Note: the PDK is modified. The flow below ran on ASAP7 with modified .lib files, in which the cells' delays, pin capacitances and power were randomly rescaled. The results are therefore not those of the original ASAP7. The other PDK files (.lef, .gds, wire RC) are unchanged.

==> config.mk <==
export PLATFORM = asap7
export DESIGN_NAME = vmem_subvec_seq
export DESIGN_NICKNAME = d
export VERILOG_FILES = /design/src/rtl/vmem_pkg.sv /design/src/rtl/vmem_lane_mask_gen.sv /design/src/rtl/vmem_subvec_seq.sv
export SDC_FILE = /design/constraint.sdc
export NUM_CORES = 1
export LEC_CHECK = 0
export BC_NLDM_LIB_FILES = /design/modified/asap7sc7p5t_AO_RVT_FF_nldm_211120.lib /design/modified/asap7sc7p5t_INVBUF_RVT_FF_nldm_220122.lib /design/modified/asap7sc7p5t_OA_RVT_FF_nldm_211120.lib /design/modified/asap7sc7p5t_SIMPLE_RVT_FF_nldm_211120.lib /design/modified/asap7sc7p5t_SEQ_RVT_FF_nldm_220123.lib
export BUFFER_PORTS_ARGS = -buffer_cell BUFx4_ASAP7_75t_R
export CAP_MARGIN = 30
export CELL_PAD_IN_SITES_DETAIL_PLACEMENT = 1
export CELL_PAD_IN_SITES_GLOBAL_PLACEMENT = 1
export CORE_UTILIZATION = 42
export CORNER = BC
export DETAILED_ROUTE_END_ITERATION = 10
export HOLD_SLACK_MARGIN = 6.0
export MAX_ROUTING_LAYER = M5
export PLACE_DENSITY = 0.78
export SKIP_CTS_REPAIR_TIMING = 1
export SYNTH_ARGS = -nofsm -noshare
export SYNTH_HDL_FRONTEND = slang
export SYNTH_SLANG_ARGS = --single-unit
==> constraint.sdc <==
# times in ps, capacitances in fF
create_clock -name clk -period 375 [get_ports clk]
set_clock_uncertainty 15 [all_clocks]
set_input_delay 37.5 -clock clk [delete_from_list [all_inputs] [get_ports clk]]
set_output_delay 37.5 -clock clk [all_outputs]
set_load 0.5 [all_outputs]
==> src/rtl/vmem_pkg.sv <==
// Shared op-field layout, access patterns and sequencer state for the vector memory subvector path.
// Pure definitions: no latency, no backpressure.
package vmem_pkg;

    localparam int NUMLANES_DEF = 8;

    localparam int OP_W       = 7;
    localparam int OP_MEMOP   = 6;
    localparam int OP_PAT_HI  = 5;
    localparam int OP_PAT_LO  = 4;
    localparam int OP_SIZE_HI = 3;
    localparam int OP_SIZE_LO = 2;
    localparam int OP_SIGNED  = 1;
    localparam int OP_WE      = 0;

    typedef enum logic [1:0] {
        PAT_UNIT    = 2'd0,
        PAT_STRIDED = 2'd1,
        PAT_INDEXED = 2'd2
    } pattern_e;

    typedef enum logic {
        ST_IDLE = 1'b0,
        ST_BUSY = 1'b1
    } state_e;

endpackage

==> src/rtl/vmem_lane_mask_gen.sv <==
// Remaining-element count to active-lane mask plus final-subvector flag.
// Purely combinational; no backpressure.
module vmem_lane_mask_gen #(
    parameter int NUMLANES = 8,
    parameter int VLWIDTH  = 8
) (
    input  logic [VLWIDTH-1:0]  rem_i,
    output logic [NUMLANES-1:0] mask_o,
    output logic                last_o
);

    always_comb begin
        mask_o = '0;
        for (int i = 0; i < NUMLANES; i++) begin
            mask_o[i] = (rem_i > VLWIDTH'(i));
        end
    end

    assign last_o = (rem_i <= VLWIDTH'(NUMLANES));

endmodule

==> src/rtl/vmem_subvec_seq.sv <==
// Splits one vector memory instruction into NUMLANES-wide subvector issues; issue is same-cycle, writeback 1 cycle later.
// stall holds all state and suppresses en; in_ready only while idle.
module vmem_subvec_seq
    import vmem_pkg::*;
#(
    parameter int NUMLANES    = NUMLANES_DEF,
    parameter int LOGMEMDEPTH = 11,
    parameter int VCWIDTH     = 32,
    parameter int VLWIDTH     = 8
) (
    input  logic                   clk,
    input  logic                   resetn,
    input  logic                   in_valid,
    output logic                   in_ready,
    input  logic [OP_W-1:0]        in_op,
    input  logic [LOGMEMDEPTH-1:0] in_base,
    input  logic [VCWIDTH-1:0]     in_stride,
    input  logic [VLWIDTH-1:0]     in_vl,
    input  logic                   stall,
    output logic                   en,
    output logic [OP_W-1:0]        op,
    output logic [LOGMEMDEPTH-1:0] address_a,
    output logic [VCWIDTH-1:0]     stride_val_a,
    output logic                   last_subvector,
    output logic [NUMLANES-1:0]    lane_mask,
    output logic                   wb_valid,
    output logic                   wb_last,
    output logic [NUMLANES-1:0]    wb_mask,
    output logic                   done
);

    localparam logic [VLWIDTH-1:0] NL_V = VLWIDTH'(NUMLANES);

    state_e                 state_q;
    logic [OP_W-1:0]        op_q;
    logic [LOGMEMDEPTH-1:0] base_q;
    logic [LOGMEMDEPTH-1:0] step_q;
    logic [LOGMEMDEPTH-1:0] step_d;
    logic [VCWIDTH-1:0]     stride_q;
    logic [VLWIDTH-1:0]     rem_q;
    logic [VLWIDTH-1:0]     k_q;
    logic                   done_q;
    logic                   wb_valid_q;
    logic                   wb_last_q;
    logic [NUMLANES-1:0]    wb_mask_q;

    logic                   busy;
    logic                   accept;
    logic                   no_work;
    logic [NUMLANES-1:0]    gen_mask;
    logic                   gen_last;

    vmem_lane_mask_gen #(
        .NUMLANES (NUMLANES),
        .VLWIDTH  (VLWIDTH)
    ) u_mask_gen (
        .rem_i  (rem_q),
        .mask_o (gen_mask),
        .last_o (gen_last)
    );

    assign busy    = (state_q == ST_BUSY);
    assign accept  = in_valid & ~busy;
    assign no_work = (in_vl == '0) | ~in_op[OP_MEMOP];

    // Per-subvector address step, truncated to the memory depth so addresses wrap.
    always_comb begin
        step_d = '0;
        case (in_op[OP_PAT_HI:OP_PAT_LO])
            PAT_UNIT:    step_d = LOGMEMDEPTH'(NUMLANES);
            PAT_STRIDED: step_d = LOGMEMDEPTH'(in_stride * VCWIDTH'(NUMLANES));
            default:     step_d = '0;
        endcase
    end

    assign in_ready       = ~busy;
    assign en             = busy & ~stall;
    assign last_subvector = en & gen_last;
    assign lane_mask      = busy ? gen_mask : '0;
    assign op             = busy ? op_q : '0;
    assign address_a      = base_q + LOGMEMDEPTH'(k_q) * step_q;
    assign stride_val_a   = stride_q;
    assign wb_valid       = wb_valid_q;
    assign wb_last        = wb_last_q;
    assign wb_mask        = wb_mask_q;
    assign done           = done_q;

    always_ff @(posedge clk) begin
        if (!resetn) begin
            state_q    <= ST_IDLE;
            op_q       <= '0;
            base_q     <= '0;
            step_q     <= '0;
            stride_q   <= '0;
            rem_q      <= '0;
            k_q        <= '0;
            done_q     <= 1'b0;
            wb_valid_q <= 1'b0;
            wb_last_q  <= 1'b0;
            wb_mask_q  <= '0;
        end else begin
            done_q     <= (accept & no_work) | (en & gen_last);
            wb_valid_q <= en & op[OP_MEMOP] & ~op[OP_WE];
            wb_last_q  <= last_subvector;
            wb_mask_q  <= lane_mask;
            if (!busy) begin
                if (accept) begin
                    op_q     <= in_op;
                    base_q   <= in_base;
                    stride_q <= in_stride;
                    step_q   <= step_d;
                    rem_q    <= in_vl;
                    k_q      <= '0;
                    if (!no_work) begin
                        state_q <= ST_BUSY;
                    end
                end
            end else if (en) begin
                rem_q <= gen_last ? '0 : rem_q - NL_V;
                k_q   <= k_q + VLWIDTH'(1);
                if (gen_last) begin
                    state_q <= ST_IDLE;
                end
            end
        end
    end

endmodule

==> asap7_excerpts/config.mk <==
# Excerpt of asap7/config.mk
# The design's config.mk overrides what is set with ?=.
export DONT_USE_CELLS          = *x1p*_ASAP7* *xp*_ASAP7*
export DONT_USE_CELLS          += SDF* ICG*
export IO_PLACER_H             ?= M4
export IO_PLACER_V             ?= M5
export MIN_ROUTING_LAYER       ?= M2
export MIN_CLK_ROUTING_LAYER   ?= M4
export MAX_ROUTING_LAYER       ?= M7
==> asap7_excerpts/tech.lef <==
# Excerpt of asap7/lef/asap7_tech_1x_201209.lef
LAYER M2
  TYPE ROUTING ;
  DIRECTION HORIZONTAL ;
  WIDTH 0.018 ;
  PITCH 0.045 0.036 ;
END M2
LAYER M3
  TYPE ROUTING ;
  DIRECTION VERTICAL ;
  PITCH 0.036 ;
  WIDTH 0.018 ;
END M3
LAYER M4
  TYPE ROUTING ;
  DIRECTION HORIZONTAL ;
  PITCH 0.048 ;
  WIDTH 0.024 ;
END M4
LAYER M5
  TYPE ROUTING ;
  DIRECTION VERTICAL ;
  PITCH 0.048 ;
  WIDTH 0.024 ;
END M5
LAYER M6
  TYPE ROUTING ;
  DIRECTION HORIZONTAL ;
  PITCH 0.064 ;
  WIDTH 0.032 ;
END M6
LAYER M7
  TYPE ROUTING ;
  DIRECTION VERTICAL ;
  PITCH 0.064 ;
  WIDTH 0.032 ;
  TYPE ROUTING ;
  DIRECTION VERTICAL ;
END M7
# Excerpt of asap7/lef/asap7sc7p5t_28_R_1x_220121a.lef
SITE asap7sc7p5t
  CLASS CORE ;
  SIZE 0.054 BY 0.270 ;
END asap7sc7p5t
==> asap7_excerpts/setRC.tcl <==
# Excerpt of asap7/setRC.tcl
# Resistance in kohm and capacitance in fF, per um of wire. Final timing uses extracted values instead.
set_layer_rc -layer M2 -resistance 4.62311E-02 -capacitance 1.84542E-01
set_layer_rc -layer M3 -resistance 3.63251E-02 -capacitance 1.53955E-01
set_layer_rc -layer M4 -resistance 2.03083E-02 -capacitance 1.89434E-01
set_layer_rc -layer M5 -resistance 1.93005E-02 -capacitance 1.71593E-01
set_layer_rc -layer M6 -resistance 1.18619E-02 -capacitance 1.76146E-01
set_layer_rc -layer M7 -resistance 1.25311E-02 -capacitance 1.47030E-01
set_wire_rc -signal -resistance 3.23151E-02 -capacitance 1.73323E-01
set_wire_rc -clock -resistance 5.13971E-02 -capacitance 1.44549E-01
==> asap7_excerpts/modified/cells.lib <==
/* modified .lib (not the original values) */
/* An excerpt, not the whole library; the values are the modified ones that the flow read. It holds,
   for a selection of cell families, the type with the most total area after synthesis of run 1. It
   also covers part of the worst setup path after synthesis of run 1. Delay tables are given for
   some arcs of that path, cut to the rows and columns near its slews and loads. Of an arc's
   conditions, only those that set its delay on the path are kept. Further tables are examples, with
   their first few index points only. All files have the units and conditions of the first.
   Everything else is left out. */
/* /design/modified/asap7sc7p5t_AO_RVT_FF_nldm_211120.lib (modified) */
library (asap7sc7p5t_AO_RVT_FF_nldm_211120) {
  delay_model : table_lookup;
  capacitive_load_unit (1,ff);
  leakage_power_unit : "1pW";
  time_unit : "1ps";
  voltage_unit : "1V";
  input_threshold_pct_fall : 50;
  input_threshold_pct_rise : 50;
  nom_voltage : 0.77;
  output_threshold_pct_fall : 50;
  output_threshold_pct_rise : 50;
  slew_lower_threshold_pct_fall : 10;
  slew_lower_threshold_pct_rise : 10;
  slew_upper_threshold_pct_fall : 90;
  slew_upper_threshold_pct_rise : 90;
  lu_table_template (delay_template_7x7_x1) {
    variable_1 : input_net_transition;
    variable_2 : total_output_net_capacitance;
  }
  cell (AO21x1_ASAP7_75t_R) {
    area : 0.08748;
    leakage_power () {
      value : 54.9501;
    }
    pin (Y) {
      direction : output;
      function : "(A1 * A2) + (B)";
      max_capacitance : 46.08;
      timing () {
        related_pin : "A1";
        timing_sense : positive_unate;
        timing_type : combinational;
        cell_rise (delay_template_7x7_x1) {
          index_1 ("5, 10");
          index_2 ("0.72, 1.44");
          values ( \
            "7.99858, 9.47414", \
            "8.5681, 10.0461" \
          );
        }
      }
    }
    pin (A1) {
      direction : input;
      capacitance : 0.837011;
    }
    pin (A2) {
      direction : input;
      capacitance : 0.856134;
    }
    pin (B) {
      direction : input;
      capacitance : 0.856525;
    }
  }
}
/* /design/modified/asap7sc7p5t_INVBUF_RVT_FF_nldm_220122.lib (modified) */
library (asap7sc7p5t_INVBUF_RVT_FF_nldm_211120) {
  lu_table_template (delay_template_7x7_x1) {
    variable_1 : input_net_transition;
    variable_2 : total_output_net_capacitance;
  }
  cell (BUFx2_ASAP7_75t_R) {
    area : 0.0729;
    leakage_power () {
      value : 48.708;
    }
    pin (Y) {
      direction : output;
      function : "A";
      max_capacitance : 92.16;
    }
    pin (A) {
      direction : input;
      capacitance : 0.55396;
    }
  }
  cell (BUFx6f_ASAP7_75t_R) {
    area : 0.1458;
    pin (Y) {
      direction : output;
      function : "A";
      max_capacitance : 184.32;
      timing () {
        related_pin : "A";
        timing_sense : positive_unate;
        timing_type : combinational;
        cell_fall (delay_template_7x7_x1) {
          index_1 ("10, 20");
          index_2 ("5.76, 11.52, 23.04");
          values ( \
            "12.4368, 14.7284, 18.7556", \
            "15.0103, 17.2599, 21.2849" \
          );
        }
      }
    }
    pin (A) {
      direction : input;
      capacitance : 1.27983;
    }
  }
  cell (INVx1_ASAP7_75t_R) {
    area : 0.04374;
    leakage_power () {
      value : 22.8313;
    }
    pin (Y) {
      direction : output;
      function : "!A";
      max_capacitance : 46.08;
      timing () {
        related_pin : "A";
        timing_sense : negative_unate;
        timing_type : combinational;
        cell_rise (delay_template_7x7_x1) {
          index_1 ("10, 20, 40");
          index_2 ("0.72, 1.44, 2.88");
          values ( \
            "5.35659, 7.10565, 10.1964", \
            "7.03594, 9.35923, 13.0202", \
            "9.38191, 12.4628, 17.367" \
          );
        }
      }
    }
    pin (A) {
      direction : input;
      capacitance : 0.806785;
    }
  }
}
/* /design/modified/asap7sc7p5t_OA_RVT_FF_nldm_211120.lib (modified) */
library (asap7sc7p5t_OA_RVT_FF_nldm_211120) {
  lu_table_template (delay_template_7x7_x1) {
    variable_1 : input_net_transition;
    variable_2 : total_output_net_capacitance;
  }
  power_lut_template (power_template_7x7_x1) {
    variable_1 : input_transition_time;
    variable_2 : total_output_net_capacitance;
  }
  cell (OA211x2_ASAP7_75t_R) {
    area : 0.11664;
    leakage_power () {
      value : 81.3038;
    }
    pin (Y) {
      direction : output;
      function : "(A1 * B * C) + (A2 * B * C)";
      max_capacitance : 92.16;
      timing () {
        related_pin : "A1";
        timing_sense : positive_unate;
        timing_type : combinational;
        cell_rise (delay_template_7x7_x1) {
          index_1 ("5, 10");
          index_2 ("1.44, 2.88, 5.76");
          values ( \
            "9.29232, 10.6769, 12.9636", \
            "9.97378, 11.3124, 13.6102" \
          );
        }
      }
      internal_power () {
        related_pin : "C";
        when : "(!A1 * A2 * B)";
        rise_power (power_template_7x7_x1) {
          index_1 ("5, 10");
          index_2 ("1.44, 2.88, 5.76");
          values ( \
            "0.261221, 0.26805, 0.27856", \
            "0.258798, 0.265396, 0.275997" \
          );
        }
      }
    }
    pin (A1) {
      direction : input;
      capacitance : 0.692692;
    }
    pin (A2) {
      direction : input;
      capacitance : 0.730136;
    }
    pin (B) {
      direction : input;
      capacitance : 0.559382;
    }
    pin (C) {
      direction : input;
      capacitance : 0.572494;
    }
  }
}
/* /design/modified/asap7sc7p5t_SIMPLE_RVT_FF_nldm_211120.lib (modified) */
library (asap7sc7p5t_SIMPLE_RVT_FF_nldm_250407) {
  lu_table_template (delay_template_7x7) {
    variable_1 : input_net_transition;
    variable_2 : total_output_net_capacitance;
  }
  power_lut_template (power_template_7x7) {
    variable_1 : input_transition_time;
    variable_2 : total_output_net_capacitance;
  }
  cell (AND2x2_ASAP7_75t_R) {
    area : 0.08748;
    cell_leakage_power : 46.6086;
    leakage_power () {
      value : 46.6086;
    }
    pin (Y) {
      direction : output;
      function : "(A * B)";
      max_capacitance : 92.16;
      timing () {
        related_pin : "A";
        timing_sense : positive_unate;
        timing_type : combinational;
        cell_rise (delay_template_7x7) {
          index_1 ("5, 10");
          index_2 ("1.44, 2.88, 5.76");
          values ( \
            "7.0367, 8.2416, 10.32", \
            "7.50638, 8.71013, 10.7858" \
          );
        }
      }
    }
    pin (A) {
      direction : input;
      capacitance : 0.582493;
    }
    pin (B) {
      direction : input;
      capacitance : 0.594321;
    }
  }
  cell (FAx1_ASAP7_75t_R) {
    area : 0.20412;
    cell_leakage_power : 55.2634;
    leakage_power () {
      value : 55.2634;
    }
    pin (CON) {
      direction : output;
      function : "(!A * !B) + (!A * !CI) + (!B * !CI)";
      max_capacitance : 46.08;
      timing () {
        related_pin : "CI";
        timing_sense : negative_unate;
        timing_type : combinational;
        when : "(!A * B)";
        cell_rise (delay_template_7x7) {
          index_1 ("5, 10, 20, 40");
          index_2 ("0.72, 1.44");
          values ( \
            "8.35438, 10.7613", \
            "9.23812, 11.6607", \
            "11.1488, 13.5605", \
            "14.2833, 17.2159" \
          );
        }
      }
    }
    pin (SN) {
      direction : output;
      function : "(A * B * !CI) + (A * !B * CI) + (!A * B * CI) + (!A * !B * !CI)";
      max_capacitance : 46.08;
    }
    pin (A) {
      direction : input;
      capacitance : 1.92068;
    }
    pin (B) {
      direction : input;
      capacitance : 2.10746;
    }
    pin (CI) {
      direction : input;
      capacitance : 1.55221;
    }
  }
  cell (NAND2x1_ASAP7_75t_R) {
    area : 0.08748;
    cell_leakage_power : 33.5905;
    leakage_power () {
      value : 33.5905;
    }
    pin (Y) {
      direction : output;
      function : "(!A) + (!B)";
      max_capacitance : 46.08;
      timing () {
        related_pin : "A";
        timing_sense : negative_unate;
        timing_type : combinational;
        cell_rise (delay_template_7x7) {
          index_1 ("5, 10, 20");
          index_2 ("0.72, 1.44, 2.88");
          values ( \
            "6.04885, 7.61062, 10.6465", \
            "7.3273, 8.8984, 11.9549", \
            "9.58955, 11.4589, 14.6359" \
          );
        }
      }
    }
    pin (A) {
      direction : input;
      capacitance : 1.34872;
    }
    pin (B) {
      direction : input;
      capacitance : 1.35069;
    }
  }
  cell (NOR2x1_ASAP7_75t_R) {
    area : 0.08748;
    cell_leakage_power : 33.4872;
    leakage_power () {
      value : 33.4872;
    }
    pin (Y) {
      direction : output;
      function : "(!A * !B)";
      max_capacitance : 46.08;
      timing () {
        related_pin : "A";
        timing_sense : negative_unate;
        timing_type : combinational;
        cell_rise (delay_template_7x7) {
          index_1 ("5, 10");
          index_2 ("0.72, 1.44, 2.88");
          values ( \
            "3.36357, 4.30004, 6.13166", \
            "3.96774, 4.9341, 6.77489" \
          );
        }
      }
    }
    pin (A) {
      direction : input;
      capacitance : 1.12212;
    }
    pin (B) {
      direction : input;
      capacitance : 1.13732;
    }
  }
  cell (OR2x2_ASAP7_75t_R) {
    area : 0.08748;
    cell_leakage_power : 58.7395;
    leakage_power () {
      value : 58.7395;
    }
    pin (Y) {
      direction : output;
      function : "(A) + (B)";
      max_capacitance : 92.16;
      timing () {
        related_pin : "B";
        timing_sense : positive_unate;
        timing_type : combinational;
        cell_fall (delay_template_7x7) {
          index_1 ("10, 20, 40, 80");
          index_2 ("1.44, 2.88");
          values ( \
            "15.767, 17.9489", \
            "18.463, 20.6327", \
            "22.5667, 24.8155", \
            "28.2318, 30.5937" \
          );
        }
      }
      internal_power () {
        related_pin : "B";
        rise_power (power_template_7x7) {
          index_1 ("5, 10");
          index_2 ("1.44, 2.88");
          values ( \
            "0.57984, 0.608307", \
            "0.56317, 0.590188" \
          );
        }
      }
    }
    pin (A) {
      direction : input;
      capacitance : 0.585601;
    }
    pin (B) {
      direction : input;
      capacitance : 0.583483;
    }
  }
  cell (XNOR2x2_ASAP7_75t_R) {
    area : 0.16038;
    cell_leakage_power : 60.2024;
    leakage_power () {
      value : 60.2024;
    }
    pin (Y) {
      direction : output;
      function : "(A * B) + (!A * !B)";
      max_capacitance : 92.16;
      timing () {
        related_pin : "B";
        timing_sense : negative_unate;
        timing_type : combinational;
        when : "!A";
        cell_fall (delay_template_7x7) {
          index_1 ("5, 10, 20");
          index_2 ("1.44, 2.88");
          values ( \
            "19.4024, 21.4522", \
            "20.3505, 22.3963", \
            "21.8596, 23.9064" \
          );
        }
      }
    }
    pin (A) {
      direction : input;
      capacitance : 1.3528;
    }
    pin (B) {
      direction : input;
      capacitance : 1.26792;
    }
  }
}
/* /design/modified/asap7sc7p5t_SEQ_RVT_FF_nldm_220123.lib (modified) */
library (asap7sc7p5t_SEQ_RVT_FF_nldm_220123) {
  lu_table_template (delay_template_7x7) {
    variable_1 : input_net_transition;
    variable_2 : total_output_net_capacitance;
  }
  power_lut_template (passive_power_template_7x1) {
    variable_1 : input_transition_time;
  }
  cell (DFFHQNx1_ASAP7_75t_R) {
    area : 0.2916;
    leakage_power () {
      value : 60.2792;
    }
    pin (QN) {
      direction : output;
      function : "IQN";
      max_capacitance : 46.08;
      timing () {
        related_pin : "CLK";
        timing_sense : non_unate;
        timing_type : rising_edge;
        cell_fall (delay_template_7x7) {
          index_1 ("5, 10");
          index_2 ("0.72, 1.44");
          values ( \
            "27.0656, 30.0628", \
            "28.3466, 31.3464" \
          );
        }
      }
    }
    pin (CLK) {
      direction : input;
      capacitance : 0.51157;
      internal_power () {
        when : "(!D * !QN)";
        fall_power (passive_power_template_7x1) {
          index_1 ("5, 10, 20");
          values ( \
            "1.1752, 1.16571, 1.15727" \
          );
        }
      }
    }
    pin (D) {
      direction : input;
      capacitance : 0.608923;
    }
    ff (IQN,IQNN) {
      clocked_on : "CLK";
      next_state : "!D";
    }
  }
}
(results with the modified .lib)
Word-level counts from Yosys, hierarchy flattened
Index checks and enable logic that the tools add are counted.

storage, ports and cells
  register bits after elaboration = 89
  logic and storage cells = 58
  output and inout port bits = 72
  input bits = 62

cells by class
  order comparisons = 9
  add/sub/neg operators = 3
  eq/ne operators = 2
  reduce and logical (&&, ||, !) cells = 5
  bitwise logic cells = 12
  multipliers = 1
  mux-type cells = 15

operators with widths
  cell                   count
  $mux W8                8
  $gt A8 B3 Y1 const B   4
  $pmux W11 S2           1
  $gt A8 B1 Y1 const B   2
  $gt A8 B2 Y1 const B   2
  $add A11 B11 Y11       1
  $mul A8 B11 Y11        1
  $add A8 B1 Y8 const B  1
  $le A8 B4 Y1 const B   1
  $logic_not A8 Y1       1
  $sub A8 B4 Y8 const B  1
  $mux W7                1
  $and A1 B1 Y1          6
  $mux W1                5
  $not A1 Y1             4
  $reduce_and A2 Y1      2
  $eq A2 B1 Y1 const B   1
  $logic_not A2 Y1       1
  $ne A2 B2 Y1 const B   1
  $or A1 B1 Y1           2
  $reduce_bool A2 Y1     1

Longest topological paths before layout
Gate-level depths: netlist of run 1.

  depth after elaboration = 5
  mapped depth = 16
  depth with buffers taken out = 14

Hierarchy
Synthesis of run 1 repeated with hierarchy kept, for this count alone.

unflattened totals
  cells, all modules = 566
  area total of the unflattened synthesis = 70.888 µm²

modules (own cells, without submodules)
  module              area an instance (µm²)  cells an instance  seq. area each (µm²)  times used
  vmem_subvec_seq     69.240                  550                25.078                1
  vmem_lane_mask_gen  1.648                   16                 0.000                 1

Least setup slack after synthesis of run 1
Ideal clock, no wire load.

  path type = reg2out
  start = register k_q[1]
  end = output address_a[10]
  required time = 322.5 ps
  stages on the path, launching flop included = 17
  data arrival time = 285.7 ps
  slack = 36.8 ps
  cells stage by stage = DFFHQNx1 -> BUFx6f -> BUFx2 -> OR2x2 -> FAx1 -> INVx1 -> FAx1 -> INVx1 -> FAx1 -> FAx1 -> XOR2x2 -> XNOR2x2 -> XNOR2x2 -> XNOR2x2 -> XNOR2x1 -> XNOR2x2 -> XNOR2x1

between the ends
  cells in the longest elaborated chain, start to end = 2

ends and longest elaborated chain
  what                    RTL line                source
  start, declared         vmem_subvec_seq.sv:41   logic [VLWIDTH-1:0] k_q;
  start signal, assigned  vmem_subvec_seq.sv:120  k_q <= k_q + VLWIDTH'(1);
  $mul A8 B11 Y11         vmem_subvec_seq.sv:81   assign address_a = base_q + LOGMEMDEPTH'(k_q) * step_q;
  $add A11 B11 Y11        vmem_subvec_seq.sv:81
  end, declared           vmem_subvec_seq.sv:22   output logic [LOGMEMDEPTH-1:0] address_a,

Every way passes these cells.

Final worst setup path of run 1
  start = register step_q[6]
  end = output address_a[10]

between the ends
  cells in the longest elaborated chain, start to end = 2

ends and longest elaborated chain
  what                    RTL line                source
  start, declared         vmem_subvec_seq.sv:37   logic [LOGMEMDEPTH-1:0] step_q;
  start signal, assigned  vmem_subvec_seq.sv:111  step_q <= step_d;
  $mul A8 B11 Y11         vmem_subvec_seq.sv:81
  $add A11 B11 Y11        vmem_subvec_seq.sv:81

Every way passes these cells.

The excerpt's cells in the synthesized netlist of run 1
instances and area
  library cell      count  total area (µm²)
  DFFHQNx1          86     25.078
  OA211x2           56     6.532
  OR2x2             61     5.336
  XNOR2x2           29     4.651
  INVx1             86     3.762
  NOR2x1            36     3.149
  FAx1              14     2.858
  BUFx2             37     2.697
  AND2x2            29     2.537
  NAND2x1           19     1.662
  AO21x1            18     1.575
  BUFx6f            1      0.146
  other types (17)  81     9.404
  total             553    69.386

Worst setup path after synthesis of run 1, arc by arc
Ideal clock, no wire load.

launch
  path type = reg2out
  clock arrival at the launching flip-flop = 0.0 ps

arcs
  library cell  arc        edge in and out  input slew (ps)  fanout  load capacitance (fF)  cell delay (ps)  arrival at the output (ps)
  DFFHQNx1      CLK -> QN  rise -> fall     0.0              1       1.28                   28.1             28.1
  BUFx6f        A -> Y     fall -> fall     13.7             7       7.01                   13.9             42.0
  BUFx2         A -> Y     fall -> fall     7.9              10      8.69                   19.8             61.8
  OR2x2         B -> Y     fall -> fall     20.2             1       2.11                   19.5             81.3
  FAx1          B -> CON   fall -> rise     8.9              1       0.81                   10.2             91.5
  INVx1         A -> Y     rise -> fall     16.9             1       1.92                   8.7              100.3
  FAx1          A -> CON   fall -> rise     10.8             1       1.27                   11.5             111.7
  FAx1          CON -> SN  rise -> fall     18.8             1       0.81                   6.9              118.6
  INVx1         A -> Y     fall -> rise     13.0             1       2.10                   9.3              127.9
  FAx1          B -> SN    rise -> fall     12.7             1       1.55                   24.0             151.9
  FAx1          CI -> CON  fall -> rise     18.5             1       1.35                   13.0             164.9
  XOR2x2        B -> Y     rise -> rise     20.2             1       1.34                   22.3             187.2
  XNOR2x2       A -> Y     rise -> rise     7.0              1       1.27                   16.5             203.7
  XNOR2x2       B -> Y     rise -> fall     6.7              1       1.35                   19.6             223.3
  XNOR2x2       A -> Y     fall -> rise     6.6              1       2.11                   17.5             240.8
  XNOR2x1       B -> Y     rise -> rise     8.6              1       1.27                   12.7             253.5
  XNOR2x2       B -> Y     rise -> fall     10.8             1       2.10                   21.4             274.9
  XNOR2x1       A -> Y     fall -> fall     8.1              1       0.50                   10.7             285.7

at the end point
  data arrival time = 285.7 ps
  required time = 322.5 ps
  slack = 36.8 ps

(results with the modified .lib)
==> flow_summary.json, run 1 <==
{
  "vias": 5141,
  "pre_cts_slack_ps": 23.9,
  "place_hpwl_um": 1180,
  "cpMaxStageDelayCell": "DFFHQNx2",
  "p_switching_w": 0.000218,
  "gp_congestion": 0.587,
  "cp_num_buf_inv": 1,
  "finalPower_w": 0.00110,
  "synth_top_area_frac": 0.361,
  "hold_violations": 0,
  "p_per_area_nw_per_um2": 12500,
  "worst_r2r_path_depth": 4,
  "syn-num-nets": 629,
  "power_leakage_nw": 31.3,
  "cp.arrival_ps": 329,
  "drt-initial-drc-count": 108,
  "violations": "negative setup slack",
  "cts.sinks": 86,
  "synth_cell_type_count": 29,
  "cts_max_level": 3,
  "stdcell_count": 809,
  "top_layer": "M5",
  "initial_core_util": 0.427,
  "yosys_warnings": 1,
  "reg2reg_from": "busy",
  "path_cells": "OR2x2, XOR2x2, XOR2x2, OR2x2, FAx1, FAx1, XOR2x2, XNOR2x2, XNOR2x2, XNOR2x2, XNOR2x1, XNOR2x2, XNOR2x1, BUFx4f",
  "drt-pass1-iter-count": 4,
  "drive_above_1_share": 0.569,
  "core_area_um2": 162,
  "place_inst": 747,
  "rsz0062_at_grt": "true",
  "start_kind": "flop",
  "antenna_left": 0,
  "fill_cells": 1156,
  "clockBufferDepth": 2,
  "n_antenna_cell": 0,
  "hold_path_startpoint": "in_stride[28]",
  "fin_ws_ps": -6.38,
  "grt_pass1_vias": 5042,
  "grt_use_total": 0.112,
  "port_buffers": 133,
  "end_kind": "output port",
  "cts_made_buffers": 9,
  "relSlewSlack": 0.641,
  "register_area_um2": 25.1,
  "multi_input_area_um2": 37.2,
  "synth_area_um2": 69.4,
  "status": "finished with violations",
  "synth_area_leader_cell": "DFFHQNx1",
  "grt_max_degree": 87,
  "dieArea_um2": 221,
  "crit_family": "XOR/XNOR gates",
  "setup_violations": 1,
  "ir_drop_mv": 2.72,
  "clkTransAtPathRegs_ps": 16,
  "critical_path_required_ps": 323,
  "pwr-share-clk": 0.218,
  "p_int_w": 0.000884,
  "route.detailed.drc": 0,
  "critical_path_class": "flop to output port",
  "min_to": "stride_val_a[28]",
  "p_seq_frac": 0.564,
  "tightest_slew_ps": 115,
  "hold-worst-slack_ps": 9.64,
  "die_h_um": 14.9,
  "synthCells": 553,
  "wl_m3_um": 726,
  "grt_overflow": 0,
  "swShare": 0.198,
  "hp-class": "primary input to flop",
  "maxSlewViolCount": 0,
  "ys_ff_latch": 86,
  "post-route-min-period_ps": 381,
  "insertion_delay_ps": 39,
  "crit_fanout": 5,
  "wl_m4_um": 175,
  "regToRegEndpoint": "base_q[9]",
  "cap_violations": 0,
  "wl_um": 1580,
  "fmax_mhz": 2620,
  "regToRegSetupSlack_ps": 137,
  "syn2layout_area_growth_pct": 27.4,
  "wire_per_inst_um": 1.95,
  "max_stage_delay_ps": 42,
  "syn_area_per_cell_um2": 0.125,
  "die_x_um": 14.9,
  "setup_tns_ps": -6.38,
  "cts_tree": "done",
  "num_io_pins": 134,
  "fin_nets": 786,
  "post-route-period-util": 1.02,
  "cpMostUsedCell": "XNOR2x2",
  "via_per_inst": 6.35,
  "min_path_cells": 3,
  "drt-m2-wl_um": 604,
  "synth_area_leaders": "DFFHQNx1, OA211x2, OR2x2",
  "yosysSeqAreaShare": 0.361,
  "row_count": 47,
  "grt_pass1_wl_um": 2460,
  "cts_root_buffer": "BUFx4",
  "pwr-share-comb": 0.218
}
logic make-up (layout without fill, tap and decap cells):
family                   Yosys count  in the layout  share of synthesized area
adder cells (fa/ha/maj)           20             20                     0.0525
flip-flops                        86             86                      0.361
AND/OR/NAND/NOR                  170            170                      0.218
buffers and inverters            129            291                      0.102
XOR/XNOR                          39             39                     0.0910
AO/OA/AOI/OAI                    109            109                      0.175
routing by layer:
| metal | vias to the layer above | GRT usage |
|---|---|---|
| M5 | 0 | 0.0338 |
| M6 | 0 | - |
| M2 | 2745 | 0.173 |
| M4 | 87 | 0.0543 |
| M3 | 265 | 0.162 |
| M7 | - | - |
| M1 | 2044 | - |
metrics by stage:
| stage | instance area (um2) | util |
|---|---|---|
| 6_report | 88.4 | 0.544 |
| 3_3_place_gp | 83.3 | 0.513 |
| 3_5_place_dp | 83.3 | 0.513 |
| 4_1_cts | 84.9 | 0.523 |
| 5_1_grt | 88.4 | 0.544 |
| 2_1_floorplan | 69.4 | - |
area by class of cell:
cell class	instances	share of cell area
repair buffers	189	0.203
well taps	94	0.0310
clock buffers	13	0.0157
inverters	86	0.0425
multi-input cells	338	0.421
clock inverters	3	0.00214
flip-flops and latches	86	0.284
power by group through the flow:
stage                     clock network, W  registers (W)  logic (W)
after floorplan                          0       0.000635   0.000141
after global placement                   0       0.000640   0.000224
after detailed placement                 0       0.000640   0.000226
after CTS                         0.000244       0.000622   0.000227
after global routing              0.000254       0.000622   0.000250
final                             0.000241       0.000621   0.000240
synthesized netlist by cell type:
library cell	n
MAJx2	6
DFFHQNx1	86
OAI21x1	4
NOR3x1	1
NAND2x1	19
AND2x2	29
BUFx6f	1
XNOR2x1	4
AO22x1	10
XNOR2x2	29
BUFx3	4
XOR2x2	6
AO21x1	18
AND4x1	3
OR3x1	6
OAI22x1	1
OA211x2	56
OR5x1	1
BUFx2	37
NOR2x1	36
INVx1	86
BUFx4f	1
OR2x2	61
FAx1	14
AND3x1	8
AOI21x1	1
OR4x1	6
OA21x2	13
AO32x1	6
worst register-to-register path, stage by stage (launching register included):
cell	delay, ps
DFFHQNx1	72
NAND2x1	56
BUFx6f	28
OR2x2	52
OA211x2	9
flip-flops by register name, summed over array words and instances, names as in the netlist:
name,flops
stride_val_a,32
base_q,11
k_q,8
rem_q,8
step_q,8
wb_mask,8
op_q,7
busy,1
done,1
wb_last,1
wb_valid,1
cells in the final DEF, fill, tap and decap left out, types with 10 or more instances in the layout:
cell	Yosys	layout
BUFx4	0	141
INVx1	86	86
DFFHQNx1	86	84
OR2x2	61	61
OA211x2	56	56
BUFx2	37	38
NOR2x1	36	36
XNOR2x2	29	29
AND2x2	29	29
NAND2x1	19	19
AO21x1	18	18
BUFx3	4	17
FAx1	14	14
OA21x2	13	13
AO22x1	10	10
worst max path at each step:
stage / startpoint / endpoint / slack, ps / cells past startpoint
6_report: step_q[6] / address_a[10] / -6 / 14
5_1_grt: k_q[1] / address_a[10] / -17 / 15
2_1_floorplan: k_q[1] / address_a[10] / 37 / 16
3_3_place_gp: k_q[2] / address_a[10] / 28 / 14
4_1_cts: k_q[2] / address_a[10] / -20 / 14
3_5_place_dp: k_q[2] / address_a[10] / 24 / 14
Power figures use the tool's default switching activity.
==> run 2: changes to the inputs <==
--- a/config.mk
+++ b/config.mk
@@ -13,6 +13,7 @@
 export CORE_UTILIZATION = 42
 export CORNER = BC
 export DETAILED_ROUTE_END_ITERATION = 10
+export GPL_TIMING_DRIVEN = 0
 export HOLD_SLACK_MARGIN = 6.0
 export MAX_ROUTING_LAYER = M5
 export PLACE_DENSITY = 0.78
(results with the modified .lib)
==> flow_summary.json, run 2 (synthesis gave the netlist of run 1 again) <==
{
  "place_hpwl_um": 1330,
  "grt_pass1_vias": 5352,
  "initial_core_util": 0.427,
  "cpMaxStageDelayCell": "DFFHQNx1",
  "m4_usage": 0.0557,
  "final_core_util": 0.570,
  "dieArea_um2": 221,
  "cpMostUsedCell": "XNOR2x2",
  "ir_drop_mv": 4.03,
  "crit_family": "XOR/XNOR gates",
  "tightest_slew_ps": 43.8,
  "cp_num_buf_inv": 4,
  "wire_per_inst_um": 1.97,
  "cp-startpoint": "k_q[1]",
  "regToRegSetupSlack_ps": 189,
  "worst_r2r_path_depth": 9,
  "cts_max_level": 3,
  "wl_um": 1680,
  "min_path_cells": 3,
  "port_buffers": 132,
  "core_area_um2": 162,
  "grt_overflow": 0,
  "cp.arrival_ps": 342,
  "grtUsagem3": 0.183,
  "setup_violations": 1,
  "hold_path_startpoint": "in_base[1]",
  "num_io_pins": 134,
  "antenna_left": 0,
  "cts_made_buffers": 9,
  "cts_tree": "done",
  "top_usage_layer": "M3",
  "relSlewSlack": 0.863,
  "hp-class": "primary input to flop",
  "cts.sinks": 86,
  "violations": "negative setup slack",
  "place_inst": 779,
  "post-route-min-period_ps": 395,
  "min_to": "base_q[1]",
  "row_count": 47,
  "power_leakage_nw": 33.5,
  "cts_root_buffer": "BUFx4",
  "clockBufferDepth": 2,
  "n_antenna_cell": 0,
  "end_kind": "output port",
  "syn2layout_area_growth_pct": 33.3,
  "regToRegEndpoint": "rem_q[7]",
  "hold_violations": 0,
  "drive_above_1_share": 0.592,
  "reg2reg_from": "busy",
  "grt_max_degree": 15,
  "start_kind": "flop",
  "maxSlewViolCount": 0,
  "path_cells": "BUFx6f, BUFx6f, NOR2x2, XNOR2x2, XNOR2x2, FAx1, INVx1, FAx1, FAx1, XOR2x2, XNOR2x2, XNOR2x2, XNOR2x2, XNOR2x1, XNOR2x2, XNOR2x1, BUFx4f",
  "die_h_um": 14.9,
  "via_per_inst": 6.28,
  "hold-worst-slack_ps": 8.32,
  "fmax_mhz": 2530,
  "route.detailed.drc": 0,
  "fin_nets": 829,
  "drt-initial-drc-count": 119,
  "grt_pass1_wl_um": 2600,
  "critical_path_required_ps": 323,
  "layout_commonest_cell": "BUFx4",
  "drt-pass1-iter-count": 4,
  "setup_tns_ps": -19.6,
  "gp_congestion": 0.601,
  "post-route-period-util": 1.05,
  "insertion_delay_ps": 39,
  "cap_violations": 0,
  "die_x_um": 14.9,
  "p_per_area_nw_per_um2": 13000,
  "largest_register_ffs": 32,
  "stdcell_count": 852,
  "status": "finished with violations",
  "vias": 5350,
  "grt_use_m2": 0.178,
  "crit_fanout": 4,
  "clkTransAtPathRegs_ps": 18,
  "critical_path_class": "flop to output port",
  "grt_use_total": 0.119,
  "layout_common_cells": "BUFx4, INVx1, DFFHQNx1, BUFx2, OR2x2",
  "max_stage_delay_ps": 33,
  "fin_ws_ps": -19.6,
  "rsz0062_at_grt": "true"
}
-- run 2: cell count changes in the layout (fill, tap and decap cells not counted), sizes merged --
cell / change
BUF: +43
-- run 2: power by group --
part	internal, W	total [W]	switching (W)	leakage (nW)
clock network	0.000203	0.000330	0.000127	1.07
logic	0.000169	0.000259	0.0000901	26.9
registers	0.000603	0.000618	0.0000152	5.57
-- run 2: stage by stage --
stage                     worst slack [ps]  total power [W]  cell area, um2
after global routing                 -29.9          0.00123            92.5
after global placement                9.08         0.000875            85.6
after detailed placement              7.79         0.000877            85.6
final                                -19.6          0.00121            92.5
after floorplan                       36.8         0.000776            69.4
after CTS                            -36.4          0.00119            87.8
-- run 2: area by class of cell --
class	count	area (um2)
clock buffers	13	1.98
plain buffers	43	3.63
fillers	1221	69.9
multi-input cells	338	37.3
repair buffers	189	17.8
flip-flops and latches	86	25.1
well taps	94	2.74
clock inverters	3	0.219
inverters	86	3.76
-- run 2: per-layer routing --
layer	routed length, um	vias to the layer above
M6	0	0
M1	-	2129
M2	621	2892
M7	0	-
M4	166	75
M5	59	0
M3	835	254
-- run 2: worst max-delay path by stage --
stage	end	slack [ps]	depth (start not counted)
5_1_grt	address_a[10]	-30	17
6_report	address_a[10]	-20	17
3_5_place_dp	address_a[10]	8	17
2_1_floorplan	address_a[10]	37	16
4_1_cts	address_a[10]	-36	17
3_3_place_gp	address_a[10]	9	17
-- run 2: worst min-delay path: cells and delay by family --
kind                   cells  cell delay, ps
AO/OA/AOI/OAI              1              11
buffers and inverters      1              13
AND/OR/NAND/NOR            1              13
==> run 3: changes to the inputs <==
--- a/config.mk
+++ b/config.mk
@@ -18,6 +18,7 @@
 export MAX_ROUTING_LAYER = M5
 export PLACE_DENSITY = 0.78
 export SKIP_CTS_REPAIR_TIMING = 1
+export SLEW_MARGIN = 20
 export SYNTH_ARGS = -nofsm -noshare
 export SYNTH_HDL_FRONTEND = slang
 export SYNTH_SLANG_ARGS = --single-unit
==> constraint.sdc (replaced) <==
# times in ps, capacitances in fF
create_clock -name clk -period 394 [get_ports clk]
set_clock_uncertainty 15 [all_clocks]
set_input_delay 39.4 -clock clk [delete_from_list [all_inputs] [get_ports clk]]
set_output_delay 39.4 -clock clk [all_outputs]
set_load 0.5 [all_outputs]
(results with the modified .lib)
==> flow_summary.json, run 3 (synthesis gave the netlist of run 1 again) <==
{
  "clockBufferDepth": 2,
  "fill_cells": 1220,
  "hp-class": "primary input to flop",
  "p_per_area_nw_per_um2": 12400,
  "cts_root_buffer": "BUFx4",
  "grt_use_total": 0.119,
  "fin_ws_ps": -2.57,
  "place_hpwl_um": 1330,
  "die_x_um": 14.9,
  "setup_violations": 1,
  "vias": 5339,
  "grt_pass1_wl_um": 2600,
  "clkTransAtPathRegs_ps": 16,
  "largest_register_ffs": 32,
  "wl_um": 1680,
  "core_area_um2": 162,
  "final_core_util": 0.567,
  "reg2reg_from": "busy",
  "insertion_delay_ps": 39,
  "worst_r2r_path_depth": 9,
  "post-route-min-period_ps": 397,
  "cts_tree": "done",
  "via_per_inst": 6.30,
  "cpMostUsedCell": "XNOR2x2",
  "rsz0062_at_grt": "true",
  "post-route-period-util": 1.01,
  "layout_commonest_cell": "BUFx4",
  "grt_overflow": 0,
  "dieArea_um2": 221,
  "regToRegEndpoint": "rem_q[7]",
  "relSlewSlack": 0.864,
  "critical_path_class": "flop to output port",
  "violations": "negative setup slack",
  "cp.arrival_ps": 342,
  "min_to": "base_q[8]",
  "regToRegSetupSlack_ps": 208,
  "row_count": 47,
  "max_stage_delay_ps": 33,
  "setup_tns_ps": -2.57,
  "route.detailed.drc": 0,
  "power_leakage_nw": 33.4,
  "cts_max_level": 3,
  "layout_common_cells": "BUFx4, INVx1, DFFHQNx1, BUFx2, OR2x2",
  "fin_nets": 824,
  "cts.sinks": 86,
  "port_buffers": 132,
  "gp_congestion": 0.601,
  "cap_violations": 0,
  "drt-initial-drc-count": 138,
  "cts_made_buffers": 9,
  "die_h_um": 14.9,
  "fmax_mhz": 2520,
  "n_antenna_cell": 0,
  "drive_above_1_share": 0.590,
  "critical_path_required_ps": 340,
  "drt-pass1-iter-count": 4,
  "min_path_cells": 3,
  "tightest_slew_ps": 43.6,
  "crit_fanout": 4,
  "initial_core_util": 0.427,
  "maxSlewViolCount": 0,
  "cpMaxStageDelayCell": "DFFHQNx1",
  "grt_pass1_vias": 5352,
  "num_io_pins": 134,
  "hold_violations": 0,
  "syn2layout_area_growth_pct": 32.8,
  "start_kind": "flop",
  "ir_drop_mv": 3.83,
  "wire_per_inst_um": 1.98,
  "grt_max_degree": 15,
  "status": "finished with violations",
  "antenna_left": 0,
  "path_cells": "BUFx6f, BUFx6f, NOR2x2, XNOR2x2, XNOR2x2, FAx1, INVx1, FAx1, FAx1, XOR2x2, XNOR2x2, XNOR2x2, XNOR2x2, XNOR2x1, XNOR2x2, XNOR2x1, BUFx4f",
  "end_kind": "output port",
  "hold_path_startpoint": "in_base[8]"
}
[run 3: cell types whose count changed in the layout (fill, tap and decap cells not counted), sizes merged]
cell,delta
BUF,-5
[run 3: worst max path at each step]
stage	startpoint	end	slack (ps)	depth (start not counted)
floorplan	k_q[1]	address_a[10]	54	16
global placement	k_q[1]	address_a[10]	26	17
detailed placement	k_q[1]	address_a[10]	25	17
CTS	k_q[1]	address_a[10]	-19	17
global route	k_q[1]	address_a[10]	-13	17
finish	k_q[1]	address_a[10]	-3	17
[run 3: layout make-up]
cell class                      count  area, um2  share of cell area
Buffer                             43       3.63              0.0394
Clock buffer                       13       1.98              0.0215
Clock inverter                      3      0.219             0.00237
Inverter                           86       3.76              0.0408
Multi-Input combinational cell    338       37.3               0.405
Sequential cell                    86       25.1               0.272
Tap cell                           94       2.74              0.0297
Timing Repair Buffer              184       17.5               0.189
[run 3: routing by layer]
metal  vias to the layer above  routed length [um]  GRT usage  share of wire
M7                           -                   0          -              0
M6                           0                   0          -              0
M5                           0                  59     0.0294          0.035
M4                          75                 171     0.0557           0.10
M3                         260                 830      0.183           0.49
M2                        2885                 616      0.178           0.37
M1                        2119                   -          -              -
[run 3: per-stage QoR]
| stage | area [um2] | cells | power, W | setup slack [ps] | hold WS (ps) |
|---|---|---|---|---|---|
| floorplan | 69.4 | 553 | 0.000739 | 53.9 | 15.2 |
| global placement | 85.6 | 779 | 0.000832 | 26.2 | 16.1 |
| detailed placement | 85.6 | 779 | 0.000835 | 24.9 | 16.3 |
| CTS | 87.8 | 795 | 0.00113 | -19.3 | -3.83 |
| global route | 92.2 | 847 | 0.00117 | -12.8 | 6.53 |
| finish | 92.2 | 847 | 0.00115 | -2.57 | 8.12 |
[run 3: where the power goes]
part | leakage [nW] | switching (W) | internal [W] | total (W)
combinational | 26.7 | 0.0000855 | 0.000160 | 0.000245
clock | 1.07 | 0.000120 | 0.000194 | 0.000314
sequential | 5.57 | 0.0000145 | 0.000574 | 0.000588
total | 33.4 | 0.000220 | 0.000927 | 0.00115
[run 3: critical path, delay by kind of cell (launching register included)]
family | cells | cell delay, ps
buffers and inverters | 4 | 43
AND/OR/NAND/NOR | 1 | 4
adder cells (fa/ha/maj) | 3 | 61
flip-flops | 1 | 33
XOR/XNOR | 9 | 159
